**config.mk**
```make
export PLATFORM = ihp-sg13g2
export DESIGN_NAME = ulpi_send
export DESIGN_NICKNAME = d
export VERILOG_FILES = /design/src/rtl/ulpi_pkg.sv /design/src/rtl/ulpi_send.sv
export SDC_FILE = /design/constraint.sdc
export NUM_CORES = 1
export LEC_CHECK = 0
export BUFFER_PORTS_ARGS = -buffer_cell sg13g2_buf_4
export CORE_MARGIN = 18
export CORE_UTILIZATION = 55
export DETAILED_ROUTE_END_ITERATION = 10
export MAX_ROUTING_LAYER = Metal4
export PLACE_DENSITY = 0.93
export SLEW_MARGIN = 20
export SYNTH_ARGS = -nofsm -noshare
export SYNTH_HDL_FRONTEND = slang
export SYNTH_SLANG_ARGS = --single-unit
```
**constraint.sdc**
```tcl
create_clock -name clk_ULPI -period 1.3 [get_ports clk_ULPI]
set_clock_uncertainty 0.1 [all_clocks]
set_input_delay 0.195 -clock clk_ULPI [delete_from_list [all_inputs] [get_ports clk_ULPI]]
set_output_delay 0.195 -clock clk_ULPI [all_outputs]
set_load 0.02 [all_outputs]
```
**src/rtl/ulpi_pkg.sv**
```systemverilog
// ulpi_pkg: constants and state encoding shared by the ULPI link-side logic.
//   TXCMD_*  : two-bit command prefixes placed in DATA[7:6] of a TX CMD byte
//   END_*    : byte driven alongside STP; 0xFF forces a bit-stuff error so
//              the PHY aborts the packet on the wire
//   state_t  : transmit-side state encoding
package ulpi_pkg;

    localparam logic [1:0] TXCMD_TRANSMIT = 2'b01;
    localparam logic [1:0] TXCMD_REGWR    = 2'b10;

    localparam logic [7:0] END_OK    = 8'h00;
    localparam logic [7:0] END_ABORT = 8'hFF;

    typedef enum logic [2:0] {
        S_IDLE,
        S_TXCMD,
        S_DATA,
        S_STOP,
        S_REG_CMD,
        S_REG_DATA,
        S_FLUSH,
        S_GAP
    } state_t;

endpackage

```
**src/rtl/ulpi_send.sv**
```systemverilog
// ulpi_send: link-to-PHY transmit side of a ULPI bus (USB3300 class PHY).
// Sends USB packets (TX CMD carrying the PID, data bytes, STP) and PHY
// register writes (register-write TX CMD, value, STP) and yields the bus to
// the PHY whenever DIR is high. All flops use the falling edge of clk_ULPI,
// matching the receive path.
//
// Ports:
//   clk_ULPI     60 MHz ULPI clock (falling-edge logic)
//   rst          asynchronous active-high reset
//   tx_valid/tx_data/tx_last/tx_ready
//                first-word-fall-through byte source; first byte is the PID;
//                tx_ready marks the byte consumed this cycle
//   reg_wr_req/reg_addr/reg_wr_data/reg_wr_done
//                PHY register write; request held until the done pulse
//   tx_done      pulse: packet ended normally
//   tx_abort     pulse: packet aborted by the PHY (DIR) or by source underrun
//   tx_count     bytes sent in the last packet, PID included
//   busy         transmitter not idle
//   DIR/NXT      ULPI direction / next from the PHY
//   DATA_O/DATA_OE/STP
//                ULPI data toward the PHY, its output enable, and stop
module ulpi_send #(
    parameter int CNT_W      = 10,
    parameter int IFG_CYCLES = 2
) (
    input  logic             clk_ULPI,
    input  logic             rst,
    input  logic             tx_valid,
    input  logic [7:0]       tx_data,
    input  logic             tx_last,
    output logic             tx_ready,
    input  logic             reg_wr_req,
    input  logic [5:0]       reg_addr,
    input  logic [7:0]       reg_wr_data,
    output logic             reg_wr_done,
    output logic             tx_done,
    output logic             tx_abort,
    output logic [CNT_W-1:0] tx_count,
    output logic             busy,
    input  logic             DIR,
    input  logic             NXT,
    output logic [7:0]       DATA_O,
    output logic             DATA_OE,
    output logic             STP
);

    import ulpi_pkg::*;

    // GAP lasts max(IFG_CYCLES,1) cycles; the counter only needs to reach
    // the last of them.
    localparam int GAP_W = (IFG_CYCLES > 1) ? $clog2(IFG_CYCLES) : 1;
    localparam logic [GAP_W-1:0] GAP_LAST =
        (IFG_CYCLES > 1) ? GAP_W'(IFG_CYCLES - 1) : '0;

    function automatic logic [CNT_W-1:0] sat_inc(input logic [CNT_W-1:0] v);
        return (&v) ? v : v + 1'b1;
    endfunction

    state_t             state_q, state_d;
    logic               dir_q;
    logic [CNT_W-1:0]   count_q, count_d;
    logic [7:0]         end_q, end_d;
    logic               is_reg_q, is_reg_d;
    logic [GAP_W-1:0]   gap_q, gap_d;
    logic               tx_done_q, tx_done_d;
    logic               tx_abort_q, tx_abort_d;
    logic               reg_wr_done_q, reg_wr_done_d;
    logic [CNT_W-1:0]   tx_count_q, tx_count_d;
    logic               tx_ready_c;
    logic [7:0]         data_mux;

    always_comb begin
        state_d       = state_q;
        count_d       = count_q;
        end_d         = end_q;
        is_reg_d      = is_reg_q;
        gap_d         = gap_q;
        tx_done_d     = 1'b0;
        tx_abort_d    = 1'b0;
        reg_wr_done_d = 1'b0;
        tx_count_d    = tx_count_q;
        tx_ready_c    = 1'b0;
        data_mux      = 8'h00;

        unique case (state_q)
            S_IDLE: begin
                // dir_q guarantees one turnaround cycle after DIR falls.
                if (!DIR && !dir_q) begin
                    if (reg_wr_req) begin
                        state_d  = S_REG_CMD;
                        is_reg_d = 1'b1;
                    end else if (tx_valid) begin
                        state_d  = S_TXCMD;
                        is_reg_d = 1'b0;
                    end
                end
            end
            S_TXCMD: begin
                data_mux = {TXCMD_TRANSMIT, 2'b00, tx_data[3:0]};
                if (DIR) begin
                    // PID left at the source; IDLE retries it.
                    state_d = S_IDLE;
                end else if (NXT) begin
                    tx_ready_c = 1'b1;
                    count_d    = CNT_W'(1);
                    if (tx_last) begin
                        state_d = S_STOP;
                        end_d   = END_OK;
                    end else begin
                        state_d = S_DATA;
                    end
                end
            end
            S_DATA: begin
                data_mux   = tx_data;
                tx_ready_c = NXT && tx_valid && !DIR;
                if (DIR) begin
                    tx_abort_d = 1'b1;
                    tx_count_d = count_q;
                    state_d    = S_FLUSH;
                end else if (NXT) begin
                    if (tx_valid) begin
                        count_d = sat_inc(count_q);
                        if (tx_last) begin
                            state_d = S_STOP;
                            end_d   = END_OK;
                        end
                    end else begin
                        // Underrun: PHY wants a byte we do not have.
                        state_d = S_STOP;
                        end_d   = END_ABORT;
                    end
                end
            end
            S_STOP: begin
                data_mux = end_q;
                state_d  = S_GAP;
                gap_d    = '0;
                if (is_reg_q) begin
                    reg_wr_done_d = 1'b1;
                end else if (end_q == END_ABORT) begin
                    tx_abort_d = 1'b1;
                    tx_count_d = count_q;
                end else begin
                    tx_done_d  = 1'b1;
                    tx_count_d = count_q;
                end
            end
            S_REG_CMD: begin
                data_mux = {TXCMD_REGWR, reg_addr};
                if (DIR) begin
                    state_d = S_IDLE;
                end else if (NXT) begin
                    state_d = S_REG_DATA;
                end
            end
            S_REG_DATA: begin
                data_mux = reg_wr_data;
                if (DIR) begin
                    state_d = S_IDLE;
                end else if (NXT) begin
                    state_d = S_STOP;
                    end_d   = END_OK;
                end
            end
            S_FLUSH: begin
                // Drain the rest of the aborted packet from the source.
                tx_ready_c = tx_valid;
                if (tx_valid && tx_last) begin
                    state_d = S_GAP;
                    gap_d   = '0;
                end
            end
            S_GAP: begin
                if (gap_q >= GAP_LAST) begin
                    state_d = S_IDLE;
                end else begin
                    gap_d = gap_q + 1'b1;
                end
            end
            default: state_d = S_IDLE;
        endcase
    end

    always_ff @(negedge clk_ULPI or posedge rst) begin
        if (rst) begin
            state_q       <= S_IDLE;
            dir_q         <= 1'b0;
            count_q       <= '0;
            end_q         <= END_OK;
            is_reg_q      <= 1'b0;
            gap_q         <= '0;
            tx_done_q     <= 1'b0;
            tx_abort_q    <= 1'b0;
            reg_wr_done_q <= 1'b0;
            tx_count_q    <= '0;
        end else begin
            state_q       <= state_d;
            dir_q         <= DIR;
            count_q       <= count_d;
            end_q         <= end_d;
            is_reg_q      <= is_reg_d;
            gap_q         <= gap_d;
            tx_done_q     <= tx_done_d;
            tx_abort_q    <= tx_abort_d;
            reg_wr_done_q <= reg_wr_done_d;
            tx_count_q    <= tx_count_d;
        end
    end

    // The link drives the bus only in the active transmit states and never
    // while the PHY owns it.
    assign DATA_OE = !DIR && (state_q inside {S_TXCMD, S_DATA, S_STOP,
                                              S_REG_CMD, S_REG_DATA});
    assign DATA_O      = DATA_OE ? data_mux : 8'h00;
    assign STP         = (state_q == S_STOP);
    assign busy        = (state_q != S_IDLE);
    assign tx_ready    = tx_ready_c;
    assign tx_done     = tx_done_q;
    assign tx_abort    = tx_abort_q;
    assign reg_wr_done = reg_wr_done_q;
    assign tx_count    = tx_count_q;

endmodule

```
==> out/results.md, run 1 <==
Outcome
* outcome: stopped before the end
* Last stage: 5_1_grt
* First Err: [ERROR DPL-0038] Utilization greater than 100%, impossible to legalize

STA
* worst endpoint after global-route timing repair: DATA_O[6]
* kind of the worst endpoint: output port

Synth
* cell area after synthesis: 0.00386 mm^2
* Cells after Synth: 226
* post-synth top area share: 47.0%
* most instantiated library cell after synthesis: sg13g2_dfrbpq_1
* top post-synthesis cells by count: 37 x sg13g2_dfrbpq_1, 20 x sg13g2_a21oi_1, 20 x sg13g2_mux2_1, 20 x sg13g2_nand2_1, 17 x sg13g2_o21ai_1
* total nets after synthesis: 255
* post-synth top area cell: sg13g2_dfrbpq_1
* syn avg cell area: 17.1 um^2
* largest cells by area after synthesis: sg13g2_dfrbpq_1 47%, sg13g2_mux2_1 9.4%, sg13g2_a21oi_1 4.7%
* Most used DFF post-synth: sg13g2_dfrbpq_1
* post-synthesis register bit count: 37
* sequential fraction of the synthesis area: 47.0%
* synthesis warning total: 1
* synth unique cells: 32

Floorplanning
* die height: 120 um
* initial core utilization: 58.5%
* Die W: 120 um
* number of placement rows: 21
* number of placed I/O pins: 54

Clocking
* number of sinks driven by the clock tree: 37
* library cell used as clock root buffer: sg13g2_buf_4
* Num CTS Buffers: 9
* number of buffers on the longest clock path: 2
* H-tree levels: 3

Placed design
* Final Wtd Congestion: 0.709
* quantity of I/O buffers inserted on ports: 53
* half-perimeter wire length after detailed placement: 7450 um

GRT
* largest net degree at the start of global routing: 9

cells by family after synthesis:
kind of cell / Yosys count / synth area share [%]
AND/OR/NAND/NOR: 80 / 19.7
AO/OA/AOI/OAI: 65 / 17.6
flip-flops: 37 / 47.0
buffers and inverters: 24 / 6.35
multiplexers: 20 / 9.41
per-stage QoR:
step / worst slack, ns / hold slack [ns] / utilization [%] / instances / instance area, um^2
after global placement: -0.459 / 0.197 / 81.3 / 348 / 5360
after detailed placement: -0.494 / 0.214 / 81.3 / 348 / 5360
after CTS: -0.690 / 0.224 / 97.1 / 430 / 6400
after floorplan: -0.386 / 0.163 / - / 226 / 4040
repair_timing:
action	CTS
setup endpoints to repair	59
setup buffers	37
hold buffers	0
resized for setup	63
pin swaps	22
==> inputs of run 2 (changes only) <==
- CORE_UTILIZATION: 55 -> 40
- MAX_ROUTING_LAYER: Metal4 -> unset
- PLACE_DENSITY: 0.93 -> unset
- PLACE_DENSITY_LB_ADDON: unset -> 0.15
==> run 2 against run 1 <==
Net effect:
- the flow now finishes, with violations (negative setup slack)
- synthesized cell count unchanged
- synthesized area did not move
==> out/results.md, run 2 <==
Floorplanning
* initial core utilization: 41.7%, -17 points
* number of well taps: 0
* Core Footprint: 0.00925 mm^2
* number of placed I/O pins: 54, unchanged
* number of placement rows: 25, +19%
* area of the die: 0.0180 mm^2
* Die W: 134 um, +12%
* die height: 134 um, +12%

Clocking
* number of buffers on the longest clock path: 2, unchanged
* Worst-Skew Late Latency: 0.22 ns
* number of sinks driven by the clock tree: 37, unchanged
* library cell used as clock root buffer: sg13g2_buf_4
* CTS tree: built
* Num CTS Buffers: 9, unchanged
* H-tree levels: 3, unchanged
* clock slew at the register clock pins of the worst setup and hold paths: 0.03 ns

Synth
* post-synth top area cell: sg13g2_dfrbpq_1
* total nets after synthesis: 255, unchanged
* largest cells by area after synthesis: sg13g2_dfrbpq_1 47%, sg13g2_mux2_1 9.4%, sg13g2_a21oi_1 4.7%
* synth unique cells: 32, unchanged
* post-synthesis register bit count: 37, unchanged
* Most used DFF post-synth: sg13g2_dfrbpq_1
* syn avg cell area: 17.1 um^2, unchanged
* top post-synthesis cells by count: 37 x sg13g2_dfrbpq_1, 20 x sg13g2_a21oi_1, 20 x sg13g2_mux2_1, 20 x sg13g2_nand2_1, 17 x sg13g2_o21ai_1
* cell area after synthesis: 0.00386 mm^2, unchanged
* most instantiated library cell after synthesis: sg13g2_dfrbpq_1
* Cells after Synth: 226, unchanged
* sequential fraction of the synthesis area: 47.0%, unchanged
* synthesis warning total: 1, unchanged
* post-synth top area share: 47.0%, unchanged

Critical path
* arrival time of data at the critical path endpoint: 1.71 ns
* endpoint required time on the critical path: 1.00 ns
* crit-path max FO: 7
* count of cells along the worst register-to-register path: 7
* critical path start-end classification: reg -> out
* startpoint of the worst setup timing path: state_q[0]
* Crit. End Element: output port
* worst reg2reg endpoint: count_q[1]
* reg-to-reg critical path startpoint: state_q[0]
* setup slack, reg-to-reg: -0.05 ns
* nature of the critical path startpoint: flop

Power and ir drop
* total power of the final layout: 0.00544 W
* power per unit of standard cell area: 842 mW/mm^2
* standby leakage power: 237 nW
* maximum vdd ir drop: 9110 uV

Min path
* Hold Path Stages: 2
* type of the most critical hold path: reg -> reg
* hold endpoint: count_q[4]
* worst min-delay path startpoint: count_q[4]

STA
* crit path setup slack, layout: -0.705 ns
* Hold Violations, Final: 0
* Worst-Margin Slew: 0.213 ns
* setup repair after global routing missed its margin: yes
* max-fanout violation count: 0
* setup-violating endpoint count in the final report: 59
* setup TNS after final layout: -14.40 ns
* Slew Limit Fails: 0
* relative slew slack: 91.5%

Cells and area
* number of fill cells: 445
* share of post-route cells with drive strength above 1: 35.0%
* most used cells in the layout excluding fill and tap cells: 82 x sg13g2_buf_1, 48 x sg13g2_inv_1, 43 x sg13g2_buf_8, 36 x sg13g2_buf_4, 21 x sg13g2_dfrbpq_1
* ant diodes: 0
* flip-flop and latch area: 0.00184 mm^2
* leading cell type in the layout, fill and taps excluded: sg13g2_buf_1
* Nets: 456
* combined area of the multi-input logic cells: 0.00194 mm^2
* Area Growth Syn to Fin: 67.6%

Routing
* 1st-pass router iterations: 4
* number of design-rule violations left by the first detailed-router iteration: 147
* DRT antenna net count: 0
* routed length per instance: 22.3 um
* via count: 2287
* Post-Route WL: 9550 um
* via density per instance: 5.34
* number of design rule violations left after detail routing: 0

Outcome
* violated checks: negative setup slack
* outcome: finished, violations left

Placed design
* half-perimeter wire length after detailed placement: 7010 um, -6.0%
* DP Worst Slack: -0.491 ns, +0.00316 ns
* Final Wtd Congestion: 0.517, -27%
* quantity of I/O buffers inserted on ports: 53, unchanged

GRT
* global-route wire length before repair: 15200 um
* global-route usage over all layers: 7.55%
* gr ovfl total: 0
* number of antenna violations at the first check in global routing: 0
* largest net degree at the start of global routing: 9
* vias in the first global route: 2418

Run
* number of maximum-capacitance constraint violations: 0

run 2: cells by family (layout without fill, tap and decap cells):
kind of cell,Yosys count,in the layout,synth area share (%)
AO/OA/AOI/OAI,65,65,17.6
buffers and inverters,24,226,6.35
flip-flops,37,37,47.0
multiplexers,20,20,9.41
AND/OR/NAND/NOR,80,80,19.7
run 2: how the worst max path moves through the flow:
stage,to,depth (start not counted),slack [ns]
2_1_floorplan,DATA_O[0],5,-0.39
3_3_place_gp,tx_count[9],5,-0.48
3_5_place_dp,state_q[0],6,-0.49
4_1_cts,DATA_O[5],6,-0.73
5_1_grt,DATA_O[5],6,-0.78
6_report,DATA_O[5],6,-0.70
run 2: power by group:
part           internal, W  switching (W)  total [W]
Combinational      0.00138        0.00109    0.00247
Clock             0.000350       0.000426   0.000776
Sequential         0.00202       0.000179    0.00220
Total              0.00375        0.00170    0.00544
run 2: metal layers:
layer   track usage [%]  up-vias  wire [um]
Metal3             10.9       60       3690
Metal2             19.7      971       5410
Metal5                0        -          6
Metal1                -     1252          -
Metal4            0.761        4        442
run 2: repair_timing:
action / 4_1_cts / 5_1_grt
setup endpoints to repair: 58 / 59
pin swaps: 22 / 24
gates resized for setup: 54 / 33
setup buffers: 29 / 14
hold buffers: 0 / 0
run 2: final cells by class:
type	count	area share [%]
timing repair buffer	164	34.3
clock buffer	9	2.02
sequential	37	28.5
clock inverter	40	3.37
multi-input combinational	165	30.0
inverter	13	1.82
run 2: worst max-delay path: stages (launching register included):
cell and delay, ns:
sg13g2_dfrbpq_2 0.23, sg13g2_buf_8 0.10, sg13g2_buf_16 0.07, sg13g2_mux2_1 0.15
sg13g2_a22oi_1 0.10, sg13g2_a21oi_2 0.09, sg13g2_buf_8 0.09
run 2: stage by stage:
stage / area (um^2) / hold slack [ns] / cells / utilization (%)
2_1_floorplan: 4040 / 0.163 / 226 / -
3_3_place_gp: 5290 / 0.196 / 345 / 57.2
3_5_place_dp: 5290 / 0.197 / 345 / 57.2
4_1_cts: 6200 / 0.204 / 418 / 67.0
5_1_grt: 6460 / 0.229 / 428 / 69.9
6_report: 6460 / 0.208 / 428 / 69.9
Note: power is estimated with default switching activity, not from simulation.
==> inputs of run 3 (changes only) <==
- ABC_AREA: unset -> 1
==> run 3 against run 2 <==
Net effect:
- the run still ends with negative setup slack unresolved
- flip-flop and latch count is the same
- core utilization is 3.1 points higher
- first-iteration DRC count increased by 42%
- sequential share of layout area fell by 0.69 points
- count of clock-buffer cells in the layout stayed put
- synthesized cell count up 15%
- register-to-register slack worse by 0.06 ns
- critical path depth is 4 higher
- combinational power is 2% higher
- non-clock buffer count unchanged
- power decreased by 0.67%
==> out/results.md, run 3 <==
Outcome
* outcome: finished, violations left
* violated checks: negative setup slack

Synth
* post-synth top area cell: sg13g2_dfrbpq_1
* cell area after synthesis: 0.00371 mm^2, -3.8%
* total nets after synthesis: 290, +14%
* post-synthesis register bit count: 37, unchanged
* sequential fraction of the synthesis area: 48.8%, +1.8 points
* synth unique cells: 26, -19%
* largest cells by area after synthesis: sg13g2_dfrbpq_1 49%, sg13g2_nand2_1 11%, sg13g2_o21ai_1 6.6%
* synthesis warning total: 1, unchanged
* post-synth top area share: 48.8%, +1.8 points
* top post-synthesis cells by count: 54 x sg13g2_nand2_1, 38 x sg13g2_inv_1, 37 x sg13g2_dfrbpq_1, 27 x sg13g2_o21ai_1, 22 x sg13g2_nor2_1
* Cells after Synth: 261, +15%
* syn avg cell area: 14.2 um^2, -17%
* Most used DFF post-synth: sg13g2_dfrbpq_1
* most instantiated library cell after synthesis: sg13g2_nand2_1

Clocking
* number of buffers on the longest clock path: 2, unchanged
* H-tree levels: 3, unchanged
* CTS tree: built
* clock slew at the register clock pins of the worst setup and hold paths: 0.03 ns, about the same
* Num CTS Buffers: 9, unchanged
* library cell used as clock root buffer: sg13g2_buf_4
* Worst-Skew Late Latency: 0.22 ns, about the same
* number of sinks driven by the clock tree: 37, unchanged

Critical path
* critical-path cell list: inv_4 -> nor2_2 -> inv_2 -> nand3_1 -> inv_2 -> buf_1 -> a21oi_2 -> inv_4 -> a21oi_2 -> buf_8
* setup slack, reg-to-reg: -0.11 ns, -0.06 ns
* arrival time of data at the critical path endpoint: 1.84 ns, +0.13 ns
* Crit. End Element: output port
* highest cell delay on the worst timing path: 0.21 ns, -0.02 ns
* count of buffering cells on the critical path with inverters included: 6, +3
* reg-to-reg critical path startpoint: state_q[2]
* Top Family by Delay on Critical Path: buffers and inverters
* nature of the critical path startpoint: flop
* worst reg2reg endpoint: count_q[3]
* crit-path max FO: 8, +1
* count of cells along the worst register-to-register path: 11, +4
* critical path start-end classification: reg -> out
* endpoint required time on the critical path: 1.00 ns, about the same
* cell with the largest stage delay on the worst path: sg13g2_dfrbpq_2

Cells and area
* Nets: 497, +9.0%
* leading cell type in the layout, fill and taps excluded: sg13g2_buf_1
* most used cells in the layout excluding fill and tap cells: 81 x sg13g2_buf_1, 64 x sg13g2_inv_1, 37 x sg13g2_buf_8, 36 x sg13g2_nand2_2, 36 x sg13g2_buf_4
* number of fill cells: 415, -6.7%
* share of post-route cells with drive strength above 1: 40.7%, +5.7 points
* ant diodes: 0, unchanged
* Area Growth Syn to Fin: 78.3%

STA
* Hold Violations, Final: 0, unchanged
* setup-violating endpoint count in the final report: 57, -3.4%
* Worst-Margin Slew: 0.180 ns, -0.0336 ns
* max-fanout violation count: 0, unchanged
* crit path setup slack, layout: -0.839 ns, -0.134 ns
* Slew Limit Fails: 0, unchanged
* relative slew slack: 92.8%, +1.3 points
* setup repair after global routing missed its margin: yes
* hold slack: 0.181 ns, -0.0270 ns

Routing
* number of design-rule violations left by the first detailed-router iteration: 209, +42%
* 1st-pass router iterations: 4, unchanged
* via density per instance: 5.27, -1.3%
* routed length per instance: 22.1 um, -0.96%
* DRT antenna net count: 0, unchanged
* Post-Route WL: 10400 um, +8.5%
* via count: 2473, +8.1%
* number of design rule violations left after detail routing: 0, unchanged

Power and ir drop
* total power of the final layout: 0.00541 W, -0.67%
* power per unit of standard cell area: 817 mW/mm^2, -3.0%
* standby leakage power: 220 nW, -7.2%
* maximum vdd ir drop: 31700 uV, +250%

Min path
* worst min-delay path startpoint: gap_q
* Hold Path Stages: 2, unchanged
* hold endpoint: gap_q
* type of the most critical hold path: reg -> reg

Placed design
* half-perimeter wire length after detailed placement: 6840 um, -2.5%
* quantity of I/O buffers inserted on ports: 53, unchanged
* Final Wtd Congestion: 0.464, -10%

Floorplanning
* Core Footprint: 0.00907 mm^2, -2.0%
* initial core utilization: 40.9%, -0.77 points
* number of placement rows: 25, unchanged
* number of placed I/O pins: 54, unchanged
* area of the die: 0.0175 mm^2, -2.8%
* die height: 132 um, -1.4%
* number of well taps: 0, unchanged
* Die W: 132 um, -1.4%

Run
* number of maximum-capacitance constraint violations: 0, unchanged

GRT
* vias in the first global route: 2472, +2.2%
* global-route usage over all layers: 8.34%, +0.79 points
* largest net degree at the start of global routing: 9, unchanged
* number of antenna violations at the first check in global routing: 0, unchanged
* global-route wire length before repair: 16200 um, +6.3%
* gr ovfl total: 0, unchanged

run 3: area by class of cell:
| type | count | area (um^2) | share of cell area (%) |
|---|---|---|---|
| Sequential cell | 37 | 1840 | 27.8 |
| Clock buffer | 9 | 131 | 1.97 |
| Inverter | 42 | 321 | 4.85 |
| Multi-Input combinational cell | 177 | 1790 | 27.1 |
| Clock inverter | 40 | 218 | 3.29 |
| Timing Repair Buffer | 164 | 2320 | 35.0 |
run 3: tightest hold or removal path, cell delays in order (launching register included):
cell             delay, ns
sg13g2_dfrbpq_1       0.17
sg13g2_nand2_1        0.04
sg13g2_nand2_1        0.04
run 3: worst max-delay path by stage:
stage | startpoint | endpoint | slack (ns) | cells after the start
2_1_floorplan | state_q[1] | DATA_O[4] | -0.51 | 8
3_3_place_gp | state_q[2] | DATA_O[7] | -0.51 | 6
3_5_place_dp | state_q[0] | DATA_O[0] | -0.58 | 9
4_1_cts | state_q[0] | DATA_O[5] | -0.74 | 8
5_1_grt | state_q[0] | DATA_O[5] | -0.94 | 10
6_report | state_q[0] | DATA_O[5] | -0.84 | 10
run 3: report_power, final:
| part | total (W) | switching (W) | internal, W |
|---|---|---|---|
| clock | 0.000798 | 0.000448 | 0.000350 |
| combinational | 0.00252 | 0.00123 | 0.00129 |
| sequential | 0.00209 | 0.000131 | 0.00195 |
run 3: cell families after synthesis:
kind of cell | count (synthesis) | share of synthesized area (%)
simple gates | 126 | 28.3
flops | 37 | 48.8
mux | 2 | 1.03
compound gates | 49 | 13.2
buf+inv | 47 | 8.70
run 3: repair_timing:
item                       4_1_cts  5_1_grt
hold buffers                     0        0
pin swaps                       23       23
resized for setup               80       32
setup endpoints to repair       65       58
setup buffers                   43       21
run 3: through the flow:
stage / instance area [um^2] / utilization (%) / instances / setup TNS [ns] / setup slack, ns
after floorplan: 3860 / - / 261 / -11.18 / -0.506
after global placement: 5220 / 57.6 / 380 / -18.35 / -0.506
after detailed placement: 5230 / 57.6 / 381 / -21.05 / -0.583
after CTS: 6440 / 71.0 / 468 / -17.00 / -0.745
after global routing: 6620 / 73.0 / 469 / -19.08 / -0.936
final: 6620 / 73.0 / 469 / -17.05 / -0.839
run 3: routing by layer:
| layer | wire length [um] | global-route usage, % | vias to the layer above |
|---|---|---|---|
| Metal1 | - | - | 1306 |
| Metal2 | 6000 | 24.0 | 1075 |
| Metal3 | 3720 | 10.9 | 90 |
| Metal4 | 612 | 0.271 | 2 |
| Metal5 | 31 | 0 | - |
==> inputs of run 4 (changes only) <==
- GPL_TIMING_DRIVEN: unset -> 0
==> run 4 against run 3 <==
Net effect:
- largest cell class unchanged
- the flow still finishes with violations (negative setup slack)
- power decreased by 3.4%
- global-route usage decreased by 0.76 points
- count of clock-buffer cells in the layout unchanged
==> out/results.md, run 4 (synthesized netlist as in run 3, its figures left out) <==
Routing
* number of design-rule violations left by the first detailed-router iteration: 171, -18%
* Post-Route WL: 9360 um, -9.7%
* via count: 2268, -8.3%
* DRT antenna net count: 0, unchanged
* via density per instance: 5.39, +2.2%
* 1st-pass router iterations: 5, +1
* number of design rule violations left after detail routing: 0, unchanged
* routed length per instance: 22.2 um, +0.57%

Power and ir drop
* maximum vdd ir drop: 6070 uV, -81%
* standby leakage power: 243 nW, +10%
* power per unit of standard cell area: 855 mW/mm^2, +4.7%

GRT
* global-route wire length before repair: 14600 um, -9.7%
* gr ovfl total: 0, unchanged
* largest net degree at the start of global routing: 9, unchanged
* global-route usage over all layers: 7.58%, -0.76 points
* number of antenna violations at the first check in global routing: 0, unchanged
* vias in the first global route: 2240, -9.4%

Placed design
* half-perimeter wire length after detailed placement: 6410 um, -6.3%
* cell count after placement: 328, -14%
* quantity of I/O buffers inserted on ports: 53, unchanged
* Final Wtd Congestion: 0.464, unchanged

Clocking
* H-tree levels: 3, unchanged
* clock slew at the register clock pins of the worst setup and hold paths: 0.03 ns, about the same
* CTS hold repair buffers: 0, unchanged
* number of buffers on the longest clock path: 2, unchanged
* library cell used as clock root buffer: sg13g2_buf_4
* number of sinks driven by the clock tree: 37, unchanged
* Worst-Skew Late Latency: 0.22 ns, about the same
* CTS tree: built
* Num CTS Buffers: 9, unchanged

Cells and area
* Area Growth Syn to Fin: 64.6%
* most used cells in the layout excluding fill and tap cells: 66 x sg13g2_inv_1, 42 x sg13g2_buf_4, 40 x sg13g2_nand2_1, 35 x sg13g2_buf_1, 31 x sg13g2_buf_8
* flip-flop and latch area: 0.00184 mm^2, unchanged
* ant diodes: 0, unchanged
* share of post-route cells with drive strength above 1: 39.2%, -1.5 points
* leading cell type in the layout, fill and taps excluded: sg13g2_inv_1
* number of fill cells: 453, +9.2%
* Core Util, Final: 67.3%, -5.6 points
* Cell Count, Final, Fillers Out: 421, -10%
* combined area of the multi-input logic cells: 0.00170 mm^2, -5.2%
* Nets: 449, -9.7%

Floorplanning
* initial core utilization: 40.9%, unchanged
* area of the die: 0.0175 mm^2, unchanged
* number of placement rows: 25, unchanged
* Die W: 132 um, unchanged
* die height: 132 um, unchanged
* number of placed I/O pins: 54, unchanged
* Core Footprint: 0.00907 mm^2, unchanged
* number of well taps: 0, unchanged

Critical path
* endpoint required time on the critical path: 1.00 ns, about the same
* Crit. End Element: output port
* critical path start-end classification: reg -> out
* arrival time of data at the critical path endpoint: 1.80 ns, -0.04 ns
* nature of the critical path startpoint: flop
* crit-path max FO: 8, unchanged

Run
* number of maximum-capacitance constraint violations: 0, unchanged

Outcome
* violated checks: negative setup slack
* outcome: finished, violations left

STA
* setup-violating endpoint count in the final report: 57, unchanged
* max-fanout violation count: 0, unchanged
* setup repair after global routing missed its margin: yes
* relative slew slack: 88.9%, -3.9 points
* Slew Limit Fails: 0, unchanged
* Worst-Margin Slew: 0.278 ns, +0.0981 ns
* Hold Violations, Final: 0, unchanged
* crit path setup slack, layout: -0.790 ns, +0.0488 ns

Min path
* type of the most critical hold path: reg -> reg

## run 4: critical path, stage by stage, from the launching register on
cell and delay (ns):
sg13g2_dfrbpq_2 0.23, sg13g2_inv_4 0.04, sg13g2_nor2_2 0.07, sg13g2_nand2_2 0.09
sg13g2_nand3_1 0.06, sg13g2_inv_1 0.06, sg13g2_a21oi_2 0.11, sg13g2_inv_4 0.09
sg13g2_a21oi_2 0.09, sg13g2_buf_8 0.09
## run 4: path summary, 6_finish.rpt
kind                                  from          end  slack (ns)  cells after the start
worst max-delay path            state_q[1]    DATA_O[4]       -0.79                      9
max in group asynchronous              rst  tx_count[2]        0.03                      4
worst max register to register  state_q[1]   count_q[1]       -0.22                     14
min in group asynchronous              rst   state_q[1]        0.83                      3
worst min register to register       gap_q        gap_q        0.19                      2
worst min-delay path                 gap_q        gap_q        0.19                      2
## run 4: area by class of cell
type | instances | share of cell area (%)
Sequential cell | 37 | 30.1
Timing Repair Buffer | 112 | 29.5
Multi-Input combinational cell | 177 | 27.9
Inverter | 42 | 5.08
Clock inverter | 40 | 3.56
Clock buffer | 9 | 2.14
Buffer | 4 | 1.75
## run 4: report_power, final
part / total [W] / internal (W) / switching [W]
combinational: 0.00236 / 0.00126 / 0.00110
clock: 0.000782 / 0.000350 / 0.000432
sequential: 0.00208 / 0.00195 / 0.000129
total: 0.00523 / 0.00356 / 0.00166
## run 4: per-stage QoR
stage          setup TNS, ns  worst slack, ns  instance area, um^2  power, W  hold WS, ns
6_report              -16.54           -0.790                 6110   0.00523        0.189
3_5_place_dp          -38.24           -0.821                 4730   0.00376        0.180
5_1_grt               -19.28           -0.900                 6110   0.00554        0.210
2_1_floorplan         -11.18           -0.506                 3860   0.00319        0.163
3_3_place_gp          -23.69           -0.663                 4630   0.00369        0.175
4_1_cts               -15.20           -0.781                 5960   0.00508        0.188
## run 4: repair_timing
item / 4_1_cts / 5_1_grt
resized for setup: 90 / 10
setup buffers: 37 / 14
pin swaps: 14 / 8
setup endpoints to repair: 83 / 58
## run 4: routing by layer
metal	vias up	track usage, %	wire length, um
Metal1	1208	-	-
Metal2	997	21.7	5360
Metal3	63	10.2	3620
Metal4	0	0	381
Metal5	-	0	0
